This design was run with modified .lib files in place of the original ASAP7 PDK's. Gate delays, capacitances and power were changed (see the excerpt below), so these are not the results of the original ASAP7. The PDK's .lef, .gds and wire RC files are unchanged.

--- config.mk ---
export PLATFORM = asap7
export DESIGN_NAME = wb_regfile
export DESIGN_NICKNAME = d
export VERILOG_FILES = /design/src/rtl/wb_regfile_pkg.sv /design/src/rtl/wb_mux.sv /design/src/rtl/wb_regfile.sv
export SDC_FILE = /design/constraint.sdc
export NUM_CORES = 2
export LEC_CHECK = 0
export BUFFER_PORTS_ARGS = -buffer_cell BUFx2_ASAP7_75t_R
export CORE_MARGIN = 0.75
export CORE_UTILIZATION = 60
export CORNER = TC
export DETAILED_ROUTE_END_ITERATION = 6
export PLACE_DENSITY = 0.79
export SLEW_MARGIN = 20
export SYNTH_ARGS = -nofsm -noshare
export SYNTH_HDL_FRONTEND = slang
export SYNTH_SLANG_ARGS = --single-unit
export TC_NLDM_LIB_FILES = /design/modified/asap7sc7p5t_AO_RVT_TT_nldm_211120.lib /design/modified/asap7sc7p5t_INVBUF_RVT_TT_nldm_220122.lib /design/modified/asap7sc7p5t_OA_RVT_TT_nldm_211120.lib /design/modified/asap7sc7p5t_SIMPLE_RVT_TT_nldm_211120.lib /design/modified/asap7sc7p5t_SEQ_RVT_TT_nldm_220123.lib
--- constraint.sdc ---
# times in ps, capacitances in fF
create_clock -name clk -period 590 [get_ports clk]
set_input_delay 88.5 -clock clk [delete_from_list [all_inputs] [get_ports clk]]
set_output_delay 88.5 -clock clk [all_outputs]
set_load 2 [all_outputs]
--- src/rtl/wb_regfile_pkg.sv ---
// -----------------------------------------------------------------------------
// wb_regfile_pkg
// Shared CPU package: writeback source encodings used by the decoder, the
// mem_wb pipeline stage, the forwarding unit and the register file.
// No ports (package).
// -----------------------------------------------------------------------------
package wb_regfile_pkg;

    // Writeback source select. Encoding 3 is unused by the decoder and falls
    // back to the ALU result so that a stray code can never select garbage.
    typedef enum logic [1:0] {
        SEL_ALU     = 2'd0,
        SEL_MEM     = 2'd1,
        SEL_PC4     = 2'd2,
        SEL_ALU_ALT = 2'd3
    } sel_data_e;

endpackage

--- src/rtl/wb_mux.sv ---
// -----------------------------------------------------------------------------
// wb_mux
// 4:1 writeback source select, shared by the register file and the
// forwarding unit so both always agree on the value being written back.
// Ports:
//   sel      in  2       writeback source select (sel_data_e encoding)
//   alu_res  in  DATA_W  ALU result
//   mem_data in  DATA_W  load data
//   pc4      in  DATA_W  link value (PC+4)
//   data     out DATA_W  selected writeback value (combinational)
// -----------------------------------------------------------------------------
module wb_mux
    import wb_regfile_pkg::*;
#(
    parameter int DATA_W = 32
) (
    input  logic [1:0]        sel,
    input  logic [DATA_W-1:0] alu_res,
    input  logic [DATA_W-1:0] mem_data,
    input  logic [DATA_W-1:0] pc4,
    output logic [DATA_W-1:0] data
);

    // NOTE: the output is given a default before the case so no path through
    // the block leaves it unassigned, which would otherwise infer a latch.
    always_comb begin
        data = alu_res;
        case (sel_data_e'(sel))
            SEL_MEM: data = mem_data;
            SEL_PC4: data = pc4;
            default: data = alu_res;
        endcase
    end

endmodule

--- src/rtl/wb_regfile.sv ---
// -----------------------------------------------------------------------------
// wb_regfile
// Writeback stage plus 2-read/1-write register file with write-through
// bypass, a retired-instruction counter and the PC of the last retirement.
// Ports:
//   clk, rst                 clock; synchronous active-high reset
//   WB_valid                 WB slot holds a real instruction
//   WB_wr_en                 instruction writes a register
//   WB_sel_data              writeback source select
//   WB_wraddr                destination register
//   WB_ALUres/dataout/pc4    writeback candidates
//   pc_WB                    PC of the WB-stage instruction
//   rd_addr1/2, rd_data1/2   ID-stage combinational read ports
//   wb_data                  selected writeback value (forwarding)
//   wb_commit                a register write happens this cycle
//   retired_count            retired-instruction counter (wraps)
//   last_pc                  PC of the most recently retired instruction
// -----------------------------------------------------------------------------
module wb_regfile
    import wb_regfile_pkg::*;
#(
    parameter int DATA_W = 32,
    parameter int ADDR_W = 5
) (
    input  logic              clk,
    input  logic              rst,
    input  logic              WB_valid,
    input  logic              WB_wr_en,
    input  logic [1:0]        WB_sel_data,
    input  logic [ADDR_W-1:0] WB_wraddr,
    input  logic [DATA_W-1:0] WB_ALUres,
    input  logic [DATA_W-1:0] WB_dataout,
    input  logic [DATA_W-1:0] WB_pc4,
    input  logic [DATA_W-1:0] pc_WB,
    input  logic [ADDR_W-1:0] rd_addr1,
    input  logic [ADDR_W-1:0] rd_addr2,
    output logic [DATA_W-1:0] rd_data1,
    output logic [DATA_W-1:0] rd_data2,
    output logic [DATA_W-1:0] wb_data,
    output logic              wb_commit,
    output logic [31:0]       retired_count,
    output logic [DATA_W-1:0] last_pc
);

    localparam int NUM_REGS = 2 ** ADDR_W;

    logic [DATA_W-1:0] regs_q [NUM_REGS];
    logic [DATA_W-1:0] regs_d [NUM_REGS];
    logic [31:0]       retired_count_q, retired_count_d;
    logic [DATA_W-1:0] last_pc_q, last_pc_d;

    wb_mux #(.DATA_W(DATA_W)) u_wb_mux (
        .sel      (WB_sel_data),
        .alu_res  (WB_ALUres),
        .mem_data (WB_dataout),
        .pc4      (WB_pc4),
        .data     (wb_data)
    );

    // Gating with !rst makes reset win over a coincident writeback and also
    // suppresses the read bypass while reset is asserted.
    assign wb_commit = WB_valid & WB_wr_en & (WB_wraddr != '0) & ~rst;

    // Register 0 is hard-wired to zero; the bypass gives same-cycle visibility
    // of the value being written. Both ports share this function, so equal
    // addresses always return identical data.
    function automatic logic [DATA_W-1:0] read_port(input logic [ADDR_W-1:0] addr);
        if (addr == '0)
            return '0;
        else if (wb_commit && (addr == WB_wraddr))
            return wb_data;
        else
            return regs_q[addr];
    endfunction

    always_comb begin
        rd_data1 = read_port(rd_addr1);
        rd_data2 = read_port(rd_addr2);
    end

    always_comb begin
        regs_d          = regs_q;
        retired_count_d = retired_count_q;
        last_pc_d       = last_pc_q;
        if (wb_commit)
            regs_d[WB_wraddr] = wb_data;
        if (WB_valid) begin
            retired_count_d = retired_count_q + 32'd1;  // wraps silently
            last_pc_d       = pc_WB;
        end
    end

    // NOTE: the register array is reset together with the counters because
    // software relies on every register reading 0 after reset; state is
    // updated with non-blocking assignments so all flops sample together.
    always_ff @(posedge clk) begin
        if (rst) begin
            regs_q          <= '{default: '0};
            retired_count_q <= '0;
            last_pc_q       <= '0;
        end else begin
            regs_q          <= regs_d;
            retired_count_q <= retired_count_d;
            last_pc_q       <= last_pc_d;
        end
    end

    assign retired_count = retired_count_q;
    assign last_pc       = last_pc_q;

endmodule
--- asap7_excerpts/config.mk ---
# Some lines of asap7/config.mk
# A value set with ?= is a default, which the design's own settings replace.
export DONT_USE_CELLS          = *x1p*_ASAP7* *xp*_ASAP7*
export DONT_USE_CELLS          += SDF* ICG*
export MIN_ROUTING_LAYER       ?= M2
export MIN_CLK_ROUTING_LAYER   ?= M4
export MAX_ROUTING_LAYER       ?= M7
--- asap7_excerpts/tech.lef ---
# Some lines of asap7/lef/asap7_tech_1x_201209.lef
LAYER M2
  TYPE ROUTING ;
  DIRECTION HORIZONTAL ;
  WIDTH 0.018 ;
  PITCH 0.045 0.036 ;
END M2
LAYER M3
  TYPE ROUTING ;
  DIRECTION VERTICAL ;
  PITCH 0.036 ;
  WIDTH 0.018 ;
END M3
LAYER M4
  TYPE ROUTING ;
  DIRECTION HORIZONTAL ;
  PITCH 0.048 ;
  WIDTH 0.024 ;
END M4
LAYER M5
  TYPE ROUTING ;
  DIRECTION VERTICAL ;
  PITCH 0.048 ;
  WIDTH 0.024 ;
END M5
LAYER M6
  TYPE ROUTING ;
  DIRECTION HORIZONTAL ;
  PITCH 0.064 ;
  WIDTH 0.032 ;
END M6
LAYER M7
  TYPE ROUTING ;
  DIRECTION VERTICAL ;
  PITCH 0.064 ;
  WIDTH 0.032 ;
  TYPE ROUTING ;
  DIRECTION VERTICAL ;
END M7
# Some lines of asap7/lef/asap7sc7p5t_28_R_1x_220121a.lef
SITE asap7sc7p5t
  CLASS CORE ;
  SIZE 0.054 BY 0.270 ;
END asap7sc7p5t
--- asap7_excerpts/setRC.tcl ---
# Some lines of asap7/setRC.tcl
# kohm/um and fF/um, for estimates until the routed wires are extracted.
set_layer_rc -layer M2 -resistance 4.62311E-02 -capacitance 1.84542E-01
set_layer_rc -layer M3 -resistance 3.63251E-02 -capacitance 1.53955E-01
set_layer_rc -layer M4 -resistance 2.03083E-02 -capacitance 1.89434E-01
set_layer_rc -layer M5 -resistance 1.93005E-02 -capacitance 1.71593E-01
set_layer_rc -layer M6 -resistance 1.18619E-02 -capacitance 1.76146E-01
set_layer_rc -layer M7 -resistance 1.25311E-02 -capacitance 1.47030E-01
set_wire_rc -signal -resistance 3.23151E-02 -capacitance 1.73323E-01
set_wire_rc -clock -resistance 5.13971E-02 -capacitance 1.44549E-01
--- asap7_excerpts/modified/cells.lib ---
/* Modified .lib (not the original ASAP7 values) */
/* Excerpt of the modified library that the flow read. It holds, for a selection of cell families,
   the type with the most instances after synthesis. Some cells of the worst setup path after
   synthesis are included. Delay tables are given for some arcs of that path, cut to the rows and
   columns near its slews and loads. Of an arc's conditions, only those that set its delay on the
   path are kept. Further tables are examples, with their first few index points only. Units and
   nominal conditions, the same in each file, are given once. Everything else is left out. */
/* /design/modified/asap7sc7p5t_AO_RVT_TT_nldm_211120.lib (modified) */
library (asap7sc7p5t_AO_RVT_TT_nldm_211120) {
  delay_model : table_lookup;
  capacitive_load_unit (1,ff);
  leakage_power_unit : "1pW";
  time_unit : "1ps";
  voltage_unit : "1V";
  input_threshold_pct_fall : 50;
  input_threshold_pct_rise : 50;
  nom_voltage : 0.7;
  output_threshold_pct_fall : 50;
  output_threshold_pct_rise : 50;
  slew_lower_threshold_pct_fall : 10;
  slew_lower_threshold_pct_rise : 10;
  slew_upper_threshold_pct_fall : 90;
  slew_upper_threshold_pct_rise : 90;
  lu_table_template (delay_template_7x7_x1) {
    variable_1 : input_net_transition;
    variable_2 : total_output_net_capacitance;
  }
  cell (AO21x1_ASAP7_75t_R) {
    area : 0.08748;
    leakage_power () {
      value : 248.733;
    }
    pin (Y) {
      direction : output;
      function : "(A1 * A2) + (B)";
    }
    pin (A1) {
      direction : input;
      capacitance : 0.556025;
    }
    pin (A2) {
      direction : input;
      capacitance : 0.57002;
    }
    pin (B) {
      direction : input;
      capacitance : 0.570737;
    }
  }
  cell (AO22x2_ASAP7_75t_R) {
    area : 0.1458;
    pin (Y) {
      direction : output;
      function : "(A1 * A2) + (B1 * B2)";
      timing () {
        related_pin : "B1";
        timing_sense : positive_unate;
        timing_type : combinational;
        when : "(!A1 * A2 * B2)";
        cell_fall (delay_template_7x7_x1) {
          index_1 ("10, 20, 40");
          index_2 ("1.44, 2.88");
          values ( \
            "48.0609, 54.1528", \
            "53.1881, 59.3049", \
            "64.7882, 70.9342" \
          );
        }
      }
    }
    pin (A1) {
      direction : input;
      capacitance : 0.510194;
    }
    pin (A2) {
      direction : input;
      capacitance : 0.558678;
    }
    pin (B1) {
      direction : input;
      capacitance : 0.546109;
    }
    pin (B2) {
      direction : input;
      capacitance : 0.584891;
    }
  }
}
/* /design/modified/asap7sc7p5t_INVBUF_RVT_TT_nldm_220122.lib (modified) */
library (asap7sc7p5t_INVBUF_RVT_TT_nldm_211120) {
  lu_table_template (delay_template_7x7_x1) {
    variable_1 : input_net_transition;
    variable_2 : total_output_net_capacitance;
  }
  cell (BUFx2_ASAP7_75t_R) {
    area : 0.0729;
    leakage_power () {
      value : 300.137;
    }
    pin (Y) {
      direction : output;
      function : "A";
      timing () {
        related_pin : "A";
        timing_sense : positive_unate;
        timing_type : combinational;
        cell_fall (delay_template_7x7_x1) {
          index_1 ("10, 20, 40, 80");
          index_2 ("2.88, 5.76, 11.52");
          values ( \
            "33.4436, 41.0229, 54.9602", \
            "38.6195, 46.1023, 60.1865", \
            "48.1271, 55.7362, 69.7297", \
            "61.2644, 69.2652, 83.4097" \
          );
        }
      }
    }
    pin (A) {
      direction : input;
      capacitance : 0.550307;
    }
  }
  cell (BUFx6f_ASAP7_75t_R) {
    area : 0.1458;
    pin (Y) {
      direction : output;
      function : "A";
      timing () {
        related_pin : "A";
        timing_sense : positive_unate;
        timing_type : combinational;
        cell_fall (delay_template_7x7_x1) {
          index_1 ("5, 10");
          index_2 ("2.88, 5.76, 11.52");
          values ( \
            "22.8324, 26.0702, 31.4843", \
            "25.4676, 28.7081, 34.1332" \
          );
        }
      }
    }
    pin (A) {
      direction : input;
      capacitance : 1.23896;
    }
  }
  cell (INVx1_ASAP7_75t_R) {
    area : 0.04374;
    leakage_power () {
      value : 75.715;
    }
    pin (Y) {
      direction : output;
      function : "!A";
      timing () {
        related_pin : "A";
        timing_sense : negative_unate;
        timing_type : combinational;
        cell_rise (delay_template_7x7_x1) {
          index_1 ("5, 10");
          index_2 ("0.72, 1.44, 2.88");
          values ( \
            "7.11436, 10.1365, 16.0428", \
            "8.96034, 11.9644, 17.8323" \
          );
        }
      }
    }
    pin (A) {
      direction : input;
      capacitance : 0.440149;
    }
  }
}
/* /design/modified/asap7sc7p5t_OA_RVT_TT_nldm_211120.lib (modified) */
library (asap7sc7p5t_OA_RVT_TT_nldm_211120) {
  lu_table_template (delay_template_7x7_x1) {
    variable_1 : input_net_transition;
    variable_2 : total_output_net_capacitance;
  }
  power_lut_template (power_template_7x7_x1) {
    variable_1 : input_transition_time;
    variable_2 : total_output_net_capacitance;
  }
  cell (OA211x2_ASAP7_75t_R) {
    area : 0.11664;
    leakage_power () {
      value : 437.311;
    }
    pin (Y) {
      direction : output;
      function : "(A1 * B * C) + (A2 * B * C)";
      timing () {
        related_pin : "A2";
        timing_sense : positive_unate;
        timing_type : combinational;
        cell_fall (delay_template_7x7_x1) {
          index_1 ("20, 40, 80");
          index_2 ("1.44, 2.88");
          values ( \
            "42.9522, 47.6972", \
            "50.9448, 55.631", \
            "63.9529, 68.8793" \
          );
        }
      }
      timing () {
        related_pin : "C";
        timing_sense : positive_unate;
        timing_type : combinational;
        when : "(A1 * A2 * B)";
        cell_fall (delay_template_7x7_x1) {
          index_1 ("5, 10, 20");
          index_2 ("1.44, 2.88");
          values ( \
            "44.407, 49.2728", \
            "46.3775, 51.2717", \
            "50.5248, 55.4137" \
          );
        }
      }
      internal_power () {
        related_pin : "C";
        when : "(!A1 * A2 * B)";
        rise_power (power_template_7x7_x1) {
          index_1 ("5, 10, 20");
          index_2 ("1.44, 2.88, 5.76");
          values ( \
            "0.308342, 0.31847, 0.331411", \
            "0.305113, 0.315469, 0.329298", \
            "0.302813, 0.312375, 0.325372" \
          );
        }
      }
    }
    pin (A1) {
      direction : input;
      capacitance : 0.42464;
    }
    pin (A2) {
      direction : input;
      capacitance : 0.44971;
    }
    pin (B) {
      direction : input;
      capacitance : 0.342616;
    }
    pin (C) {
      direction : input;
      capacitance : 0.351875;
    }
  }
}
/* /design/modified/asap7sc7p5t_SIMPLE_RVT_TT_nldm_211120.lib (modified) */
library (asap7sc7p5t_SIMPLE_RVT_TT_nldm_211120) {
  lu_table_template (delay_template_7x7_x1) {
    variable_1 : input_net_transition;
    variable_2 : total_output_net_capacitance;
  }
  power_lut_template (power_template_7x7_x1) {
    variable_1 : input_transition_time;
    variable_2 : total_output_net_capacitance;
  }
  cell (AND2x2_ASAP7_75t_R) {
    area : 0.08748;
    leakage_power () {
      value : 226.177;
    }
    pin (Y) {
      direction : output;
      function : "(A * B)";
      timing () {
        related_pin : "A";
        timing_sense : positive_unate;
        timing_type : combinational;
        cell_rise (delay_template_7x7_x1) {
          index_1 ("5, 10, 20");
          index_2 ("1.44, 2.88, 5.76");
          values ( \
            "21.3875, 25.3314, 32.1834", \
            "22.7207, 26.6527, 33.5311", \
            "25.2616, 29.1868, 36.0477" \
          );
        }
      }
    }
    pin (A) {
      direction : input;
      capacitance : 0.473659;
    }
    pin (B) {
      direction : input;
      capacitance : 0.515796;
    }
  }
  cell (NAND2x1_ASAP7_75t_R) {
    area : 0.08748;
    leakage_power () {
      value : 171.523;
    }
    pin (Y) {
      direction : output;
      function : "(!A) + (!B)";
      timing () {
        related_pin : "A";
        timing_sense : negative_unate;
        timing_type : combinational;
        cell_rise (delay_template_7x7_x1) {
          index_1 ("5, 10");
          index_2 ("0.72, 1.44");
          values ( \
            "10.0658, 12.9411", \
            "11.7297, 14.6994" \
          );
        }
      }
      internal_power () {
        related_pin : "B";
        rise_power (power_template_7x7_x1) {
          index_1 ("5, 10");
          index_2 ("0.72, 1.44, 2.88");
          values ( \
            "0.358706, 0.372975, 0.384532", \
            "0.344594, 0.355774, 0.368705" \
          );
        }
      }
    }
    pin (A) {
      direction : input;
      capacitance : 0.990183;
    }
    pin (B) {
      direction : input;
      capacitance : 0.990331;
    }
  }
  cell (NOR2x1_ASAP7_75t_R) {
    area : 0.08748;
    leakage_power () {
      value : 216.646;
    }
    pin (Y) {
      direction : output;
      function : "(!A * !B)";
      timing () {
        related_pin : "A";
        timing_sense : negative_unate;
        timing_type : combinational;
        cell_rise (delay_template_7x7_x1) {
          index_1 ("5, 10");
          index_2 ("0.72, 1.44");
          values ( \
            "9.30614, 12.1194", \
            "10.8138, 13.6492" \
          );
        }
      }
    }
    pin (A) {
      direction : input;
      capacitance : 0.801088;
    }
    pin (B) {
      direction : input;
      capacitance : 0.813744;
    }
  }
  cell (OR4x1_ASAP7_75t_R) {
    area : 0.10206;
    leakage_power () {
      value : 233.615;
    }
    pin (Y) {
      direction : output;
      function : "(A) + (B) + (C) + (D)";
      timing () {
        related_pin : "D";
        timing_sense : positive_unate;
        timing_type : combinational;
        cell_fall (delay_template_7x7_x1) {
          index_1 ("5, 10, 20");
          index_2 ("0.72, 1.44");
          values ( \
            "50.2434, 55.8204", \
            "51.6279, 57.1876", \
            "54.1821, 59.7705" \
          );
        }
      }
    }
    pin (A) {
      direction : input;
      capacitance : 0.447131;
    }
    pin (B) {
      direction : input;
      capacitance : 0.413891;
    }
    pin (C) {
      direction : input;
      capacitance : 0.410833;
    }
    pin (D) {
      direction : input;
      capacitance : 0.425424;
    }
  }
  cell (XNOR2x2_ASAP7_75t_R) {
    area : 0.16038;
    leakage_power () {
      value : 659.938;
    }
    pin (Y) {
      direction : output;
      function : "(A * B) + (!A * !B)";
      timing () {
        related_pin : "A";
        timing_sense : positive_unate;
        timing_type : combinational;
        when : "B";
        cell_rise (delay_template_7x7_x1) {
          index_1 ("5, 10, 20");
          index_2 ("1.44, 2.88");
          values ( \
            "21.8972, 25.5927", \
            "23.0518, 26.7467", \
            "25.2998, 28.9825" \
          );
        }
      }
    }
    pin (A) {
      direction : input;
      capacitance : 0.81703;
    }
    pin (B) {
      direction : input;
      capacitance : 0.789892;
    }
  }
}
/* /design/modified/asap7sc7p5t_SEQ_RVT_TT_nldm_220123.lib (modified) */
library (asap7sc7p5t_SEQ_RVT_TT_nldm_220123) {
  lu_table_template (delay_template_7x7) {
    variable_1 : input_net_transition;
    variable_2 : total_output_net_capacitance;
  }
  power_lut_template (passive_power_template_7x1) {
    variable_1 : input_transition_time;
  }
  cell (DFFHQNx1_ASAP7_75t_R) {
    area : 0.2916;
    leakage_power () {
      value : 555.964;
    }
    pin (QN) {
      direction : output;
      function : "IQN";
      timing () {
        related_pin : "CLK";
        timing_sense : non_unate;
        timing_type : rising_edge;
        cell_rise (delay_template_7x7) {
          index_1 ("5, 10");
          index_2 ("0.72, 1.44");
          values ( \
            "79.7055, 87.9894", \
            "82.6392, 90.9325" \
          );
        }
      }
    }
    pin (CLK) {
      direction : input;
      capacitance : 0.337063;
      internal_power () {
        when : "(!D * !QN)";
        fall_power (passive_power_template_7x1) {
          index_1 ("5, 10");
          values ( \
            "0.929616, 0.924056" \
          );
        }
      }
    }
    pin (D) {
      direction : input;
      capacitance : 0.396764;
    }
    ff (IQN,IQNN) {
      clocked_on : "CLK";
      next_state : "!D";
    }
  }
}
# results with the modified .lib
### After elaboration in Yosys (flattened, before gate mapping)

Cells that the tools add are included.

* logic and storage cells: 70
* register bits after elaboration: 1088

* magnitude comparators: 4
* add/sub/neg operators: 1
* reductions and logical operators: 6
* bitwise operators: 7
* equality and inequality tests: 4
* muxes and demuxes: 14

Operators by type and width (number)
* $bwmux 1024: 1
* $bmux 32 s5: 2
* $mux 32: 9
* $demux 32 s5: 1
* $pmux 32 s2: 1
* $add 32x1->32 const B: 1
* $ge 6x6->1 const B: 3
* $not 5->6: 3
* $eq 5x5->1: 2
* $logic_not 5->1: 2
* $lt 6x1->1 const B: 1
* $reduce_bool 5->1: 1
* $and 1x1->1: 3
* $logic_and 1x1->1: 3
* $eq 2x1->1 const B: 1
* $eq 2x2->1 const B: 1
* $not 1->1: 1

### Depth between registers and ports, before layout

* depth after elaboration: 6
* depth in mapped cells: 10
* mapped depth without buffers: 8

### Hierarchy

Synthesis repeated with hierarchy kept, for this count alone.

* cell total of the unflattened synthesis: 8741
* area total of the unflattened synthesis: 1004.693 um2

Modules (own cells, without submodules)
* wb_regfile: cells an instance 8527, instances 1, sequential area each 307.930 um2, area each 984.821 um2
* wb_mux: cells an instance 214, instances 1, sequential area each 0.000 um2, area each 19.873 um2

### Worst setup path before layout

No wires, ideal clock.

* path kind: input port to output port
* start point: in rd_addr1[1]
* end point: out rd_data1[23]
* arrival time: 428.0 ps
* path slack: 73.5 ps
* cell stages on the path: 7
* buffers on the path: 3
* required time: 501.5 ps
* cell sequence: BUFx6f -> BUFx2 -> BUFx2 -> OA211x2 -> OR4x1 -> OA211x2 -> AO22x2

* longest elaborated chain between the ends: 6
* elaborated cells on any way between the ends: 9
* those cells by class: eq/ne (1); mux (5); bitwise (1); reduce/logical (2)

RTL lines
* from (decl): line wb_regfile.sv:35 `input logic [ADDR_W-1:0] rd_addr1,`
* $not 5->6 (implied by the code): line wb_regfile.sv:73 `return regs_q[addr];`
* $bmux 32 s5: line wb_regfile.sv:73
* $mux 32 (implied by the code) (2 in series): line wb_regfile.sv:73
* $mux 32: line wb_regfile.sv:70 `else if (wb_commit && (addr == WB_wraddr))`
* $mux 32 (*): line wb_regfile.sv:68 `if (addr == '0)`
* to (decl): line wb_regfile.sv:37 `output logic [DATA_W-1:0] rd_data1,`

Mark *: on every way between the ends. The rest lies on a longest branch, timed or not. The select of a mux whose other input is x is not followed.

### Worst setup path in the final report

* start point: reg regs_q[602] (netlist bit)
* end point: out rd_data1[26]

* longest elaborated chain between the ends: 5

RTL lines
* from (decl): line wb_regfile.sv:47 `logic [DATA_W-1:0] regs_q [NUM_REGS];`
* from (signal assigned): line wb_regfile.sv:102 `regs_q <= regs_d;`
* $bmux 32 s5: line wb_regfile.sv:73
* $mux 32 (implied by the code) (2 in series): line wb_regfile.sv:73
* $mux 32: line wb_regfile.sv:70
* $mux 32: line wb_regfile.sv:68

Every way passes these cells. The select of a mux whose other input is x is not followed.

### The excerpt's cells in the synthesized netlist

Cells by type
* BUFx2: number 1740, area 126.846 um2
* OA211x2: number 1714, area 199.921 um2
* NAND2x1: number 1544, area 135.069 um2
* DFFHQNx1: number 1056, area 307.930 um2
* AO21x1: number 648, area 56.687 um2
* INVx1: number 594, area 25.982 um2
* AND2x2: number 166, area 14.522 um2
* OR4x1: number 150, area 15.309 um2
* NOR2x1: number 128, area 11.197 um2
* XNOR2x2: number 23, area 3.689 um2
* AO22x2: number 23, area 3.353 um2
* BUFx6f: number 7, area 1.021 um2
* types not in the excerpt (29): number 869, area 96.359 um2
* total: number 8662, area 997.884 um2

### Slew, load and delay along the worst setup path after synthesis

No wires, ideal clock.

* path kind: input port to output port
* input arrival: 88.5 ps

Arcs
* BUFx6f: pins A -> Y, edges fall -> fall, input transition 0.0 ps, load capacitance 5.94 fF, arc delay 23.6 ps
* BUFx2: pins A -> Y, edges fall -> fall, input transition 16.5 ps, load capacitance 9.04 fF, arc delay 52.3 ps
* BUFx2: pins A -> Y, edges fall -> fall, input transition 49.5 ps, load capacitance 8.28 fF, arc delay 65.1 ps
* OA211x2: pins A2 -> Y, edges fall -> fall, input transition 47.0 ps, load capacitance 0.43 fF, arc delay 49.9 ps
* OR4x1: pins D -> Y, edges fall -> fall, input transition 14.5 ps, load capacitance 0.34 fF, arc delay 49.9 ps
* OA211x2: pins C -> Y, edges fall -> fall, input transition 15.8 ps, load capacitance 0.54 fF, arc delay 45.7 ps
* AO22x2: pins B1 -> Y, edges fall -> fall, input transition 15.0 ps, load capacitance 2.00 fF, arc delay 53.0 ps

* arrival time: 428.0 ps
* required time: 501.5 ps
* path slack: 73.5 ps

# results with the modified .lib
==> impl_metrics.yaml <==
synthesis:
  netlist_top_cells_count: "BUFx2 (1,740), OA211x2 (1,714), NAND2x1 (1,544)"
  syn_area_sq_um: 998
  yosysTopAreaCellShare_pct: 30.9
  synth_cells: 8662
  synth_area_per_cell_sq_um: 0.115
  synth_cell_types: 41
  synthFlopType: "DFFHQNx1"
  syn_nets: 8811
  synth-seq-area-share_pct: 30.9
  yosysMostFrequentCell: "BUFx2"
  ys_async_sr_fraction_pct: 0
  yosys.area.top_type: "DFFHQNx1"
  synthTopCellsByArea: "DFFHQNx1 (31%), OA211x2 (20%), NAND2x1 (14%), BUFx2 (13%), AO21x1 (5.7%)"
  yosysWarnings: 1
  synth_seq_cells: 1056
status:
  status: "finished, violations left"
  violations: "setup timing"
routing:
  wirelength_um: 31600
  dr.pass1.iters: 6
  top_layer: "M7"
  wl_m3_um: 14200
  route.detailed.drc: 0
  dr.first_iter.drc_count: 2884
  route.m4.wl_um: 7000
  vias: 82232
  viasPerCell: 9.74
  routedWlPerCell_um: 3.75
  wl_m2_um: 8560
  drtAntennaViolNets: 0
layout:
  drive_above_1_share_pct: 43.9
  layout.nets: 8181
  post-route-util_pct: 61.1
  final_cell_count_no_fill: 8445
  n_antenna_cell: 0
  area_growth_pct: 1.17
  final_cell_area_sq_mm: 0.00101
setup_path:
  crit_path_max_fanout: 3
  path_buf_inv: 1
  cpPeakStageDelay_ps: 108
  worst_setup_path_start_kind: "flip-flop"
  endpoint_kind: "primary output"
  slowest_stage: "DFFHQNx1"
  crit_type: "flip-flop to primary output"
  worstPathCellList: "AND2x2 > AO21x1 > AO222x2 > AOI211x1 > OR3x1 > AO32x1 > BUFx3"
  cpLargestDelayFamily: "compound AO/OA/AOI/OAI gates"
  cp_data_arrival_time_ps: 613
  worstPathRequired_ps: 501
clock_tree:
  h-tree-depth: 2
  cts_buffer_depth: 3
  root_buffer: "BUFx8"
  cts_tree: "built"
  cts_made_buffers: 51
  cts.reportedPaths.clkPinSlew_ps: 27
  cts_sinks: 1056
  insertion_delay_ps: 176
timing:
  rsz0062_at_grt: "true"
  setup_viol: 64
  fmax_ghz: 1.43
  finClkSkew_ps: 8.22
  fin_setup_tns_ps: -4998
  slew_viol_final: 0
  fin_crit_ps: 701
  worstMarginPinSlew_ps: 282
  final_hold_viol_count: 0
  relSlewSlack_pct: 11.8
  post-route-period-util_pct: 119
  layout_setup_ws_ps: -111
flow_run:
  cap_viol_max_count: 0
placed_design:
  gp_congestion: 0.653
  dp_cells: 8059
  portBuffers: 309
  post-dp-hpwl_um: 20800
  place_area_sq_um: 958
global_route:
  grt_pass1_wl_um: 43700
  grt_max_degree: 156
  grt_pass1_vias: 68883
  grt.total_usage_pct: 20.1
  overflow: 0
hold_path:
  hold_class: "input port to flip-flop"
floorplan:
  rows: 150
  core_sq_mm: 0.00165
  ios: 310
  die_h_um: 42.3
  die_x_um: 42.3
  start_util_pct: 60.4
  die-area_sq_mm: 0.00179
power_and_ir_drop:
  peakVddDrop_mv: 3.87
  power_density_mw_per_mm2: 6190
  p_leak_uw: 2.37
-- metrics by stage --
| step | hold slack, ps | setup WS, ps | total power, uW |
|---|---|---|---|
| after global placement | 102 | -63.2 | 4540 |
| after detailed placement | 101 | -65.4 | 4540 |
| after global routing | 6.63 | -121 | 6300 |
| after floorplan | 94.8 | 73.5 | 4280 |
| final | 16.9 | -111 | 6250 |
| after CTS | 6.47 | -109 | 6180 |
-- report_power, final --
group	switching, uW	internal (uW)	total (uW)
Sequential	10.9	3440	3450
Combinational	468	554	1020
Clock	646	1130	1780
Total	1120	5120	6250
-- worst min-delay path: stages --
cell and delay [ps]:
BUFx2 28, BUFx2 34, BUFx3 31, NAND2x1 16, AND3x1 20
-- worst paths after layout --
| path | from | end | slack [ps] | depth (start not counted) |
|---|---|---|---|---|
| min | WB_valid | retired_count[0] | 17 | 5 |
| min reg2reg | retired_count[5] | retired_count[5] | 102 | 2 |
| max | regs_q[602] | rd_data1[26] | -111 | 7 |
| max reg2reg | retired_count[6] | retired_count[23] | 81 | 6 |
-- state kept, by name, indices dropped and copies added, names as in the netlist --
register,cells
regs_q,992
last_pc,32
retired_count,32
-- what timing repair did --
item                       in CTS  in global routing
setup endpoints to repair      68                 70
hold endpoints to repair       34                  0
setup buffers                 149                 42
resized for setup              96                 24
hold buffers                   97                  0
pin swaps                     153                 72
cloned                          0                  3
-- cell families (layout without fill, tap and decap cells) --
family / after synthesis / in the layout / synth area share, %
compound gates: 2827 / 2827 / 31.8
buf+inv: 2489 / 1896 / 16.8
simple gates: 2262 / 2262 / 20.1
flops: 1056 / 1056 / 30.9
xor+xnor: 28 / 28 / 0.450
-- layout by cell type, fill, tap and decap left out, types with 51 or more instances in the layout --
cell	n
DFFHQNx1	1056
OA211x2	1714
BUFx3	614
NAND2x1	1544
OR4x1	150
NOR2x1	128
BUFx16f	55
OR3x1	76
AO221x1	51
AND2x2	166
OR2x2	107
OAI21x1	60
BUFx6f	229
AO21x1	646
OA21x2	108
INVx1	593
AOI21x1	56
AND3x1	51
BUFx2	335
-- per-layer routing --
metal	global-route usage (%)	up-vias
M7	0	-
M6	0.114	2
M5	6.55	72
M4	10.3	1304
M3	38.5	10015
M2	43.6	43054
M1	-	27785
-- cell type report --
class,count,area [sq um]
timing repair buffer,1208,120
inverter,598,26.4
sequential,1056,308
clock buffer,71,19.0
fill,7876,642
clock inverter,19,2.65
tap,376,11.0
multi-input combinational,5117,523
No activity file was read; power rests on OpenSTA's default activity.
